$ cat config.mk
export PLATFORM = asap7
export DESIGN_NAME = sprite_compositor
export DESIGN_NICKNAME = d
export VERILOG_FILES = /design/src/rtl/gfx_pkg.sv /design/src/rtl/sprite_palette.sv /design/src/rtl/sprite_compositor.sv
export SDC_FILE = /design/constraint.sdc
export NUM_CORES = 1
export LEC_CHECK = 0
export ABC_AREA = 1
export BUFFER_PORTS_ARGS = -buffer_cell BUFx4_ASAP7_75t_R
export CAP_MARGIN = 15
export CORE_UTILIZATION = 50
export CORNER = TC
export DETAILED_ROUTE_END_ITERATION = 6
export PLACE_DENSITY = 0.68
export SETUP_SLACK_MARGIN = 10.0
export SYNTH_ARGS = -nofsm -noshare
export SYNTH_HDL_FRONTEND = slang
export SYNTH_SLANG_ARGS = --single-unit
$ cat constraint.sdc
# times in ps, capacitances in fF
create_clock -name clk -period 590 [get_ports clk]
set_input_delay 59 -clock clk [delete_from_list [all_inputs] [get_ports clk]]
set_output_delay 59 -clock clk [all_outputs]
set_load 2 [all_outputs]
$ cat src/rtl/gfx_pkg.sv
// Shared types and constants for the sprite compositor slice.
package gfx_pkg;

    // Latency from the *_in/spr_drawing inputs to the compositor outputs.
    localparam int COMP_LAT      = 3;
    localparam int COLR_BITS_DEF = 4;
    localparam int CHAN_BITS_DEF = 8;

    typedef logic [COLR_BITS_DEF-1:0] colr_idx_t;

    typedef struct packed {
        logic [CHAN_BITS_DEF-1:0] r;
        logic [CHAN_BITS_DEF-1:0] g;
        logic [CHAN_BITS_DEF-1:0] b;
    } rgb_t;

    typedef struct packed {
        logic hs;
        logic vs;
        logic de;
    } sync_t;

    typedef enum logic {
        PAL_IDLE = 1'b0,
        PAL_PEND = 1'b1
    } pal_state_e;

endpackage

$ cat src/rtl/sprite_palette.sv
// Double-buffered colour palette: shadow array written by the host, active
// array read by the pixel pipeline, copied in one cycle at the vsync rise
// that follows a commit request.
module sprite_palette
    import gfx_pkg::*;
#(
    parameter int COLR_BITS = 4,
    parameter int CHAN_BITS = 8
) (
    input  logic                   clk,
    input  logic                   rst_n,
    input  logic                   we_i,
    input  logic [COLR_BITS-1:0]   waddr_i,
    input  logic [3*CHAN_BITS-1:0] wdata_i,
    input  logic                   commit_i,
    input  logic                   vsync_rise_i,
    input  logic [COLR_BITS-1:0]   raddr_i,
    output logic [3*CHAN_BITS-1:0] rdata_o,
    output logic                   pending_o
);

    localparam int unsigned DEPTH = 2**COLR_BITS;

    logic [3*CHAN_BITS-1:0] shadow_q [DEPTH];
    logic [3*CHAN_BITS-1:0] active_q [DEPTH];
    logic [3*CHAN_BITS-1:0] rdata_q;
    pal_state_e             state_q;
    pal_state_e             state_d;
    logic                   copy;

    // Commit state register.
    always_ff @(posedge clk) begin
        if (!rst_n) state_q <= PAL_IDLE;
        else        state_q <= state_d;
    end

    // Commit next-state: a request waits for the next vsync rise; a request
    // arriving on that rise itself is only registered, not serviced.
    always_comb begin
        state_d = state_q;
        copy    = 1'b0;
        case (state_q)
            PAL_IDLE: if (commit_i) state_d = PAL_PEND;
            PAL_PEND: begin
                if (vsync_rise_i) begin
                    copy    = 1'b1;
                    state_d = PAL_IDLE;
                end
            end
            default: state_d = PAL_IDLE;
        endcase
    end

    // Host writes always land in the shadow copy.
    always_ff @(posedge clk) begin
        if (!rst_n) begin
            for (int unsigned i = 0; i < DEPTH; i++) shadow_q[i] <= '0;
        end else if (we_i) begin
            shadow_q[waddr_i] <= wdata_i;
        end
    end

    // Whole-palette copy; a same-cycle shadow write is not seen by active.
    always_ff @(posedge clk) begin
        if (!rst_n) begin
            for (int unsigned i = 0; i < DEPTH; i++) active_q[i] <= '0;
        end else if (copy) begin
            for (int unsigned i = 0; i < DEPTH; i++) active_q[i] <= shadow_q[i];
        end
    end

    // Registered read port; returns the pre-copy value on the copy cycle.
    always_ff @(posedge clk) begin
        if (!rst_n) rdata_q <= '0;
        else        rdata_q <= active_q[raddr_i];
    end

    assign rdata_o   = rdata_q;
    assign pending_o = (state_q == PAL_PEND);

endmodule

$ cat src/rtl/sprite_compositor.sv
// Sprite compositor: priority select of the lowest-numbered opaque sprite
// (background otherwise), palette lookup, and matching sync delay line.
module sprite_compositor
    import gfx_pkg::*;
#(
    parameter int NUM_SPR   = 4,
    parameter int COLR_BITS = 4,
    parameter int CHAN_BITS = 8,
    parameter int TRANSP    = 0
) (
    input  logic                           clk,
    input  logic                           rst_n,
    input  logic [NUM_SPR*COLR_BITS-1:0]   spr_pix,
    input  logic [NUM_SPR-1:0]             spr_drawing,
    input  logic [COLR_BITS-1:0]           bg_idx,
    input  logic                           hsync_in,
    input  logic                           vsync_in,
    input  logic                           de_in,
    input  logic                           pal_we,
    input  logic [COLR_BITS-1:0]           pal_addr,
    input  logic [3*CHAN_BITS-1:0]         pal_data,
    input  logic                           pal_commit,
    output logic                           pal_pending,
    output logic [3*CHAN_BITS-1:0]         rgb,
    output logic                           hsync_out,
    output logic                           vsync_out,
    output logic                           de_out
);

    localparam logic [COLR_BITS-1:0] TRANSP_IDX = COLR_BITS'(TRANSP);

    logic [NUM_SPR-1:0]     drawing_q;
    logic [COLR_BITS-1:0]   bg_q;
    logic [COLR_BITS-1:0]   sel_idx;
    sync_t                  sync_q [COMP_LAT];
    logic [3*CHAN_BITS-1:0] pal_rd;
    logic [3*CHAN_BITS-1:0] rgb_q;
    logic                   vsync_rise;

    // S0: strobes lead the pixel indices by a cycle; registering them aligns
    // drawing and background with spr_pix.
    always_ff @(posedge clk) begin
        if (!rst_n) begin
            drawing_q <= '0;
            bg_q      <= '0;
        end else begin
            drawing_q <= spr_drawing;
            bg_q      <= bg_idx;
        end
    end

    // Sync delay line, one entry per pipeline stage.
    always_ff @(posedge clk) begin
        if (!rst_n) begin
            for (int unsigned i = 0; i < COMP_LAT; i++) sync_q[i] <= '0;
        end else begin
            sync_q[0] <= {hsync_in, vsync_in, de_in};
            for (int unsigned i = 1; i < COMP_LAT; i++) sync_q[i] <= sync_q[i-1];
        end
    end

    assign vsync_rise = vsync_in & ~sync_q[0].vs;

    // S1: lowest index opaque sprite wins; background is never transparent.
    always_comb begin
        logic found;
        sel_idx = bg_q;
        found   = 1'b0;
        for (int unsigned i = 0; i < NUM_SPR; i++) begin
            if (!found && drawing_q[i] &&
                spr_pix[i*COLR_BITS +: COLR_BITS] != TRANSP_IDX) begin
                sel_idx = spr_pix[i*COLR_BITS +: COLR_BITS];
                found   = 1'b1;
            end
        end
    end

    // S2: palette lookup (registered inside the palette).
    sprite_palette #(
        .COLR_BITS (COLR_BITS),
        .CHAN_BITS (CHAN_BITS)
    ) u_palette (
        .clk          (clk),
        .rst_n        (rst_n),
        .we_i         (pal_we),
        .waddr_i      (pal_addr),
        .wdata_i      (pal_data),
        .commit_i     (pal_commit),
        .vsync_rise_i (vsync_rise),
        .raddr_i      (sel_idx),
        .rdata_o      (pal_rd),
        .pending_o    (pal_pending)
    );

    // S3: blank colour outside the display area.
    always_ff @(posedge clk) begin
        if (!rst_n) rgb_q <= '0;
        else        rgb_q <= sync_q[COMP_LAT-2].de ? pal_rd : '0;
    end

    assign rgb       = rgb_q;
    assign hsync_out = sync_q[COMP_LAT-1].hs;
    assign vsync_out = sync_q[COMP_LAT-1].vs;
    assign de_out    = sync_q[COMP_LAT-1].de;

endmodule

==> summary.md, run 1 <==
| Metric | Value |
|---|---|
| Setup TNS | `0 ps` |
| Data required, critical path | `669 ps` |
| CTS tree | `done` |
| Leading area contributor after synthesis | `DFFHQNx1` |
| Initial Util | `50.5%` |
| FP Rows | `114` |
| Reg clk slew, reported paths | `21 ps` |
| Cells on worst reg2reg path | `12` |
| Cell chain of the critical path | `AOI21x1 -> INVx1 -> OAI21x1 -> NOR2x1 -> AOI21x1 -> AOI21x1 -> BUFx24 -> AOI21x1 -> OAI21x1 -> AOI21x1 -> NAND2x1 -> AOI21x1` |
| Nets | `3566` |
| Synth area leaders | `DFFHQNx1, AO32x1, AOI21x1` |
| Mapped Cells | `3633` |
| Largest net degree at the start of global routing | `214` |
| Final non-filler cell area | `502 um^2` |
| RSZ-0062 raised after global routing | `no` |
| Critical path capture point type | `flip-flop` |
| GR Overflow Total | `0` |
| Period utilisation layout | `88.4%` |
| Crit path from | `drawing_q[0]` |
| Root buffer cell | `BUFx8` |
| Register area share after synthesis | `50.4%` |
| Synth Register Bits | `834` |
| Filler cell count | `4818` |
| Max Cap Violations | `0` |
| Antenna diode count | `0` |
| Area Overhead vs Synth | `4.07%` |
| Pwr/cell area | `6800 nW/um^2` |
| CP Max Fanout | `110` |
| Worst Path Buf+Inv | `2` |
| Final wirelength | `11.5 mm` |
| Synth unique cells | `22` |
| GRT Util Overall | `12.4%` |
| Arrival time at the worst endpoint | `601 ps` |
| Crit path to | `u_palette.rdata_o[21]` |
| Worst Skew | `10.5 ps` |
| FF-to-FF End | `u_palette.rdata_o[21]` |
| Total placed cells including tap cells | `3717` |
| Share of cells above drive strength 1 | `8.08%` |
| Iter 0 DRT Violations | `1005` |
| Mapped Area | `482 um^2` |
| Port Buffers | `86` |
| Dpl hpwl | `6.06 mm` |
| Core Region | `954 um^2` |
| Post-Syn Nets | `3692` |
| Area fraction of the dominant cell type after synthesis | `50.4%` |
| Worst-margin pin slew | `306 ps` |
| Rel. slew slack | `4.38%` |
| Top Ports | `87` |
| Hold Path Class | `input pin to flip-flop` |
| YS warnings | `2` |
| Clock latency on the worst-skew pair | `100 ps` |
| DP Area | `481 um^2` |
| Final Critical Period | `522 ps` |
| Max Fclk | `1920 MHz` |
| # Post-CTS Setup Buffers | `0` |
| Die Wd | `33.1 um` |
| Slowest Stage Delay on Critical Path | `68 ps` |
| Most used cell, CP | `AOI21x1` |
| R2r setup slk | `68 ps` |
| First-pass GRT wire length | `16.9 mm` |
| Vias in the first global route | `28400` |
| VDD IR max | `3160 uV` |
| # DRC | `0` |
| Crit path max-delay family | `compound AO/OA/AOI/OAI gates` |
| Status | `completed` |
| Total number of vias | `33800` |
| Final Hold Vio Count | `0` |
| 1st-pass router iterations | `4` |
| Vias per cell | `8.85` |
| Slowest CP cell | `DFFHQNx1` |
| Die H | `33.1 um` |
| RR Startpoint | `drawing_q[0]` |
| Syn_area_per_cell | `0.133 um^2` |
| Layout Cells excl Fill | `3825` |
| Crit path launch type | `flip-flop` |
| Die area | `1090 um^2` |
| Final Max Slew Viols | `0` |
| Critical path class | `flip-flop to flip-flop` |
| P_leak | `0.415 uW` |
| H-tree Lvls | `2` |
| Drt wl/cell | `3.01 um` |
| Clk buf depth | `3` |
| Final setup violation count | `0` |
| WP depth | `12` |
| CTS Sinks | `834` |
| Cts bufs inserted | `42` |
| Routed Antenna Nets | `0` |
| GPL Wtd Cong | `0.561` |
## kinds of logic after synthesis
family / synth area share, %
AO/OA/AOI/OAI: 29.4
buffers and inverters: 13.3
flip-flops: 50.4
AND/OR/NAND/NOR: 6.83
## area by class of cell
type / count / area (um^2) / share of cell area (%)
clock buffers: 67 / 17.7 / 3.53
clock inverters: 9 / 0.991 / 0.198
well taps: 286 / 8.34 / 1.66
flip-flops and latches: 834 / 243 / 48.5
multi-input cells: 1597 / 175 / 34.8
repair buffers: 187 / 19.7 / 3.93
inverters: 845 / 37.0 / 7.38
## through the flow
step / util, % / power (uW) / worst slack [ps] / hold WS [ps]
after floorplan: - / 2170 / 190 / 48.9
after global placement: 50.4 / 2250 / 106 / 49.2
after detailed placement: 50.4 / 2250 / 101 / 49.4
after CTS: 52.6 / 3410 / 128 / 0.122
after global routing: 52.6 / 3470 / 63.3 / 0.0424
final: 52.6 / 3410 / 68.2 / 3.92
## power by group
part	switching, uW	total (uW)	internal [uW]
Combinational	345	484	139
Clock	579	1210	635
Sequential	8.45	1720	1710
## how the worst min path moves through the flow
stage / to / startpoint / cells after the start
finish: u_palette.shadow_q[6][13] / pal_data[13] / 2
CTS: drawing_q[2] / spr_drawing[2] / 3
global placement: sync_q[0][5] / sync_q[0][2] / 1
global route: u_palette.shadow_q[0][6] / pal_data[6] / 2
detailed placement: sync_q[0][8] / sync_q[0][5] / 1
floorplan: sync_q[0][3] / sync_q[0][0] / 1
## flip-flops by register name (all words and copies together) (netlist names)
name                 flops
u_palette.pending_o      1
u_palette.shadow_q     384
u_palette.rdata_o       24
u_palette.active_q     384
sync_q                   9
drawing_q                4
bg_q                     4
rgb                     24
## timing repair
action,CTS,global route
resized for setup,0,0
endpoints found under the setup margin,0,0
endpoints found under the hold margin,52,13
hold buffers,27,5
## cells in the final DEF, fill, tap and decap left out, drive strengths merged
cell type / instances
AOI21: 366
NOR3: 2
OA22: 1
AOI211: 1
CKINVDC: 1
OAI21: 59
OA21: 2
OR4: 1
AO32: 768
BUF: 254
NOR2: 26
INV: 853
NAND2: 298
AND2: 16
AND3: 31
DFFHQN: 834
AO21: 26
## cell usage after synthesis
library cell and number:
AND2x2 16, AND3x1 31, AO21x1 26, AO32x1 768, AOI211x1 1, AOI21x1 366, BUFx2 315, BUFx3 25
BUFx4 2, BUFx4f 9, BUFx5 2, BUFx6f 4, DFFHQNx1 834, INVx1 845, NAND2x1 297, NAND2x2 1
NOR2x1 26, NOR3x1 2, OA21x2 2, OA22x2 1, OAI21x1 59, OR4x1 1
## worst reg2reg max path: cells and delay by family (launching register included)
family	cells	stage delay (ps)
AO/OA/AOI/OAI	8	316
buffers and inverters	2	70
flip-flops	1	68
AND/OR/NAND/NOR	2	49
## layer usage
layer / share of wire [%] / wire length, um / GRT usage (%)
M2: 37 / 4230 / 30.9
M4: 12 / 1430 / 2.06
M7: 0 / 0 / 0
M3: 49 / 5660 / 25.7
M6: 0 / 0 / 0
M5: 1.8 / 204 / 1.47
(Power assumes the default switching activity.)
==> run 2: changes to the inputs <==
- clock period: 590 -> 505 ps (I/O delays scaled with it)
==> summary.md, run 2 (same netlist as run 1, synthesis figures left out) <==
| Metric | Value |
|---|---|
| Top Ports | `87 (unchanged)` |
| RR Startpoint | `drawing_q[0]` |
| Critical path capture point type | `flip-flop` |
| Crit path from | `drawing_q[0]` |
| Dpl hpwl | `6.39 mm (+5.5%)` |
| Clk buf depth | `3 (unchanged)` |
| Core Region | `954 um^2 (unchanged)` |
| Filler cell count | `4875 (+1.2%)` |
| Cell chain of the critical path | `AOI21x1 -> INVx1 -> OAI21x1 -> NOR2x1 -> AOI21x1 -> INVx1 -> OAI21x1 -> BUFx6f -> BUFx6f -> NAND2x1 -> AO21x1 -> NAND2x1 -> NAND2x1 -> AOI21x1` |
| # DRC | `0 (unchanged)` |
| Power share of the sequential group | `49.9% (-0.3 points)` |
| M2 WL | `4.09 mm (-3.4%)` |
| Reg clk slew, reported paths | `21 ps (about the same)` |
| Cts bufs inserted | `43 (+2.4%)` |
| FP Rows | `114 (unchanged)` |
| Post-CTS Resized | `0 (unchanged)` |
| GR Overflow Total | `0 (unchanged)` |
| Crit path max-delay family | `compound AO/OA/AOI/OAI gates` |
| Largest net degree at the start of global routing | `140 (-35%)` |
| Worst Path Buf+Inv | `4 (+2)` |
| Antenna diode count | `0 (unchanged)` |
| Setup WS pre-CTS | `68.7 ps (-32.8 ps)` |
| Switching power | `1090 uW (+16%)` |
| Area Overhead vs Synth | `5.00%` |
| Final Max Slew Viols | `0 (unchanged)` |
| Final Hold Vio Count | `0 (unchanged)` |
| Max Fclk | `2330 MHz (+22%)` |
| Final setup violation count | `0 (unchanged)` |
| RSZ-0062 raised after global routing | `no` |
| CTS Sinks | `834 (unchanged)` |
| Worst Skew | `11.1 ps (+0.642 ps)` |
| Largest regs | `u_palette.active_q (384), u_palette.shadow_q (384)` |
| Vias in the first global route | `29400 (+3.3%)` |
| Int Pwr | `2930 uW (+18%)` |
| Die area | `1090 um^2 (unchanged)` |
| FF-to-FF End | `u_palette.rdata_o[18]` |
| Clock latency on the worst-skew pair | `101 ps (+2 ps)` |
| Drt wl/cell | `2.96 um (-1.7%)` |
| Port Buffers | `86 (unchanged)` |
| PnR worst setup slack | `76.3 ps (+8.13 ps)` |
| 1st-pass router iterations | `4 (unchanged)` |
| Iter 0 DRT Violations | `856 (-15%)` |
| WP depth | `14 (+2)` |
| Worst-margin pin slew | `257 ps (-49.5 ps)` |
| Initial Util | `50.5% (unchanged)` |
| Period utilisation layout | `84.9% (-3.6 points)` |
| Crit path to | `u_palette.rdata_o[18]` |
| Crit path launch type | `flip-flop` |
| Die Wd | `33.1 um (unchanged)` |
| First-pass GRT wire length | `17.0 mm (+1.0%)` |
| Arrival time at the worst endpoint | `507 ps (-93 ps)` |
| Most frequent cells in the layout | `INVx1, DFFHQNx1, AO32x1, AOI21x1, NAND2x1` |
| Most common cell after layout, fill and taps aside | `INVx1` |
| Clock power share | `35.8% (+0.2 points)` |
| Root buffer cell | `BUFx8` |
| Routed wl M4 | `1.55 mm (+8.8%)` |
| GRT Util Overall | `12.5% (+0.072 points)` |
| Rel. slew slack | `19.8% (+15 points)` |
| Max Cap Violations | `0 (unchanged)` |
| Switch share | `27.0% (-0.30 points)` |
| Total number of vias | `33700 (-0.38%)` |
| P_leak | `0.421 uW (+1.5%)` |
| CTS tree | `done` |
| Die H | `33.1 um (unchanged)` |
| Comb power frac | `14.2% (about the same)` |
| Data required, critical path | `584 ps (-85 ps)` |
| Final wirelength | `11.5 mm (-0.37%)` |
| R2r setup slk | `76 ps (+8 ps)` |
| Setup TNS | `0 ps (unchanged)` |
| Min Hold Slack | `10.5 ps (+6.57 ps)` |
| M3 WL | `5.64 mm (-0.34%)` |
| Routed Antenna Nets | `0 (unchanged)` |
| Cells on worst reg2reg path | `14 (+2)` |
| Slowest CP cell | `DFFHQNx1` |
| CTS hold repair buffers | `47 (+74%)` |
| # Post-CTS Setup Buffers | `0 (unchanged)` |
| Final Critical Period | `429 ps (-93.1 ps)` |
| Nets | `3618 (+1.5%)` |
| Status | `completed` |
| H-tree Lvls | `2 (unchanged)` |
| Slowest Stage Delay on Critical Path | `68 ps (about the same)` |
| Critical path class | `flip-flop to flip-flop` |
| GPL Wtd Cong | `0.576 (+2.6%)` |
| Pwr/cell area | `7930 nW/um^2 (+17%)` |
| Share of cells above drive strength 1 | `9.41% (+1.3 points)` |
| Hold Path Class | `input pin to flip-flop` |
| Vias per cell | `8.70 (-1.7%)` |
| CP Max Fanout | `30 (-73%)` |
| VDD IR max | `4840 uV (+53%)` |
run 2: changes by cell type in the layout (fill, tap and decap cells not counted), moves of 2 or more:
cell / delta
BUFx3: +29
BUFx24: -3
INVx3: -2
INVx6: -2
BUFx6f: +11
BUFx10: +6
BUFx2: +13
run 2: per-stage QoR:
stage | area [um^2] | utilization [%] | instances | total power [uW]
5_1_grt | 506 | 53.1 | 3877 | 4100
6_report | 506 | 53.1 | 3877 | 4020
3_5_place_dp | 484 | 50.7 | 3753 | 2640
4_1_cts | 506 | 53.1 | 3877 | 4020
3_3_place_gp | 484 | 50.7 | 3753 | 2640
2_1_floorplan | 482 | - | 3633 | 2540
run 2: worst min path at each step:
| stage | from | endpoint | depth (start not counted) | slack (ps) |
|---|---|---|---|---|
| 3_3_place_gp | sync_q[0][5] | sync_q[0][8] | 1 | 50 |
| 6_report | pal_data[12] | u_palette.shadow_q[1][12] | 3 | 10 |
| 3_5_place_dp | sync_q[0][0] | sync_q[0][3] | 1 | 50 |
| 5_1_grt | spr_drawing[0] | drawing_q[0] | 4 | 5 |
| 2_1_floorplan | sync_q[0][0] | sync_q[0][3] | 1 | 49 |
| 4_1_cts | pal_data[12] | u_palette.shadow_q[1][12] | 3 | 8 |
run 2: layer usage:
layer | share of wire [%] | GRT usage (%)
M2 | 36 | 30.3
M4 | 14 | 2.59
M5 | 1.7 | 1.53
M7 | 0 | 0
M6 | 0 | 0
M3 | 49 | 26.1
run 2: cell type report:
| type | count | area, um^2 | share of cell area [%] |
|---|---|---|---|
| clock inverters | 6 | 0.612 | 0.121 |
| clock buffers | 71 | 18.4 | 3.64 |
| well taps | 286 | 8.34 | 1.65 |
| inverters | 845 | 37.0 | 7.31 |
| flip-flops and latches | 834 | 243 | 48.0 |
| repair buffers | 238 | 23.9 | 4.72 |
| multi-input cells | 1597 | 175 | 34.5 |
run 2: tightest hold or removal path, cell delays in order:
cell and delay, ps:
BUFx2 15, BUFx4 33, AO32x1 27
run 2: power groups by stage:
stage | Combinational (uW) | Sequential, uW | Clock [uW]
after floorplan | 463 | 2070 | 0
after global placement | 559 | 2080 | 0
after detailed placement | 560 | 2080 | 0
after CTS | 568 | 2010 | 1440
after global routing | 598 | 2000 | 1500
final | 572 | 2010 | 1440
==> run 3: changes to the inputs <==
- ABC_AREA: 1 -> 0
- clock period: 505 -> 400 ps (I/O delays scaled with it)
==> summary.md, run 3 <==
| Metric | Value |
|---|---|
| Status | `complete, but fails checks` |
| Failing checks | `max-slew violations, negative setup slack` |
| Total number of vias | `33800 (+0.14%)` |
| VDD IR max | `4460 uV (-8.0%)` |
| CTS Sinks | `834 (unchanged)` |
| Largest regs | `u_palette.active_q (384), u_palette.shadow_q (384)` |
| Mapped Area | `478 um^2 (-0.96%)` |
| Rel. slew slack | `-17.0% (-37 points)` |
| Switching power | `1200 uW (+11%)` |
| Area fraction of the dominant cell type after synthesis | `50.9% (+0.49 points)` |
| GPL Wtd Cong | `0.595 (+3.4%)` |
| First-pass GRT wire length | `18.1 mm (+6.3%)` |
| Die H | `32.9 um (-0.45%)` |
| Register area share after synthesis | `50.9% (+0.49 points)` |
| Clk buf depth | `3 (unchanged)` |
| Final Max Slew Viols | `61 (+61)` |
| Worst-margin pin slew | `374 ps (+118 ps)` |
| CP Max Fanout | `16 (-47%)` |
| Largest net degree at the start of global routing | `186 (+33%)` |
| Cts bufs inserted | `44 (+2.3%)` |
| Most common cell in the netlist | `DFFHQNx1` |
| Hold Path Class | `input pin to flip-flop` |
| Post-Syn Nets | `3488 (-5.5%)` |
| Layout Cells excl Fill | `3801 (-2.0%)` |
| Power share of the sequential group | `51.1% (+1.2 points)` |
| Share of cells above drive strength 1 | `18.6% (+9.2 points)` |
| Total placed cells including tap cells | `3629 (-3.3%)` |
| Vias in the first global route | `29600 (+0.96%)` |
| Top Ports | `87 (unchanged)` |
| Synth area leaders | `DFFHQNx1, OAI22x1, AND3x1` |
| Max Cap Violations | `0 (unchanged)` |
| Core Region | `949 um^2 (-0.52%)` |
| Max Fclk | `2430 MHz (+4.3%)` |
| YS warnings | `2 (unchanged)` |
| H-tree Lvls | `2 (unchanged)` |
| Switch share | `24.2% (-2.8 points)` |
| Ys flop type | `DFFHQNx1` |
| Synth async-reset ratio | `0% (unchanged)` |
| Nets | `3546 (-2.0%)` |
| Clock power share | `36.9% (+1.1 points)` |
| Clock latency on the worst-skew pair | `101 ps (about the same)` |
| Dpl hpwl | `7.50 mm (+17%)` |
| GR Overflow Total | `0 (unchanged)` |
| Port Buffers | `86 (unchanged)` |
| CTS tree | `done` |
| Most instantiated cells after synthesis | `DFFHQNx1, AND3x1, AO21x1` |
| Final Hold Vio Count | `0 (unchanged)` |
| Syn_area_per_cell | `0.139 um^2 (+4.9%)` |
| Mapped Cells | `3429 (-5.6%)` |
| Final wirelength | `12.6 mm (+9.4%)` |
| Critical path class | `flip-flop to flip-flop` |
| Most common cell after layout, fill and taps aside | `DFFHQNx1` |
| GRT Util Overall | `13.5% (+1.0 points)` |
| Final Critical Period | `411 ps (-17.8 ps)` |
| Synth unique cells | `29 (+32%)` |
| Util after Layout | `54.5% (+1.4 points)` |
| Leading area contributor after synthesis | `DFFHQNx1` |
| Worst Skew | `11.5 ps (+0.344 ps)` |
| Die Wd | `32.9 um (-0.45%)` |
| Vias per cell | `8.88 (+2.1%)` |
| Critical path capture point type | `flip-flop` |
| 1st-pass router iterations | `4 (unchanged)` |
| Pwr/cell area | `9620 nW/um^2 (+21%)` |
| Antenna diode count | `0 (unchanged)` |
| Drt wl/cell | `3.30 um (+12%)` |
| Data required, critical path | `478 ps (-106 ps)` |
| Synth Register Bits | `834 (unchanged)` |
| Reg clk slew, reported paths | `19 ps (-2 ps)` |
| Comb power frac | `11.9% (-2.3 points)` |
| Arrival time at the worst endpoint | `489 ps (-19 ps)` |
| Initial Util | `50.3% (-0.22 points)` |
| FP Rows | `114 (unchanged)` |
| P_leak | `0.479 uW (+14%)` |
| # DRC | `0 (unchanged)` |
| Root buffer cell | `BUFx8` |
| PnR worst setup slack | `-10.8 ps (-87.2 ps)` |
| Routed Antenna Nets | `0 (unchanged)` |
| Most frequent cells in the layout | `DFFHQNx1, AND3x1, AO21x1, INVx1, OAI22x1` |
| RSZ-0062 raised after global routing | `yes` |
| Iter 0 DRT Violations | `1095 (+28%)` |
| Period utilisation layout | `103% (+18 points)` |
| Crit path launch type | `flip-flop` |
| Int Pwr | `3770 uW (+29%)` |
| Final Power | `4970 uW (+24%)` |
| Final setup violation count | `20 (+20)` |
| Area Overhead vs Synth | `8.25%` |
| Die area | `1080 um^2 (-0.91%)` |
==> run 3: logic make-up (layout without fill, tap and decap cells) <==
group	count (synthesis)	count (layout)	synth area share (%)
AO/OA/AOI/OAI	1152	1152	27.4
flip-flops	834	834	50.9
buffers and inverters	752	838	8.95
AND/OR/NAND/NOR	691	691	12.7
==> run 3: final cells by class <==
class | instances | area, um^2
sequential | 834 | 243
fill | 4500 | 432
timing repair buffer | 338 | 35.7
clock inverter | 2 | 0.423
clock buffer | 72 | 18.9
tap | 286 | 8.34
multi-input combinational | 1843 | 192
inverter | 426 | 18.7
==> run 3: what timing repair did <==
item / 4_1_cts / 5_1_grt
gates resized for setup: 15 / 15
pin swaps: 3 / 11
hold endpoints to repair: 396 / 4
setup endpoints to repair: 24 / 24
gates cloned: 3 / 2
setup buffers: 6 / 0
hold buffers: 83 / 3
==> run 3: layer usage <==
layer	global-route usage [%]	routed length (um)	part of all wire, %
M2	32.5	4500	36
M4	3.63	1770	14
M6	0	2	0.016
M3	27.8	6090	48
M7	0	0	0
M5	1.62	208	1.7
==> run 3: power groups by stage <==
stage / Sequential [uW] / Combinational (uW) / Clock (uW)
6_report: 2540 / 594 / 1840
5_1_grt: 2540 / 610 / 1900
4_1_cts: 2550 / 578 / 1830
3_5_place_dp: 2630 / 550 / 0
3_3_place_gp: 2630 / 547 / 0
2_1_floorplan: 2620 / 433 / 0
==> run 3: through the flow <==
stage,hold slack [ps],TNS (ps),setup WS (ps),cell area (um^2)
floorplan,44.9,-150,-8.33,478
global placement,46.1,-840,-42.9,489
detailed placement,46.9,-904,-45.2,489
CTS,0.125,-1.05,-0.591,516
global route,1.86,-241,-16.1,517
finish,6.36,-99.3,-10.8,517
==> run 3: worst paths after layout <==
| path | startpoint | to | slack, ps | cells after the start |
|---|---|---|---|---|
| hold reg to reg | u_palette.shadow_q[15][0] | u_palette.active_q[15][0] | 42 | 1 |
| setup / recovery | drawing_q[1] | u_palette.rdata_o[21] | -11 | 9 |
| setup reg to reg | drawing_q[1] | u_palette.rdata_o[21] | -11 | 9 |
| hold / removal | pal_data[15] | u_palette.shadow_q[9][15] | 6 | 3 |
==> run 3: worst max-delay path: stages (launching register included) <==
cell and delay, ps:
DFFHQNx1 55, INVx2 20, AO22x2 36, OR3x1 35, OA211x2 41, OR4x2 61
BUFx6f 32, OA33x2 46, OA211x2 37, OAI22x1 15
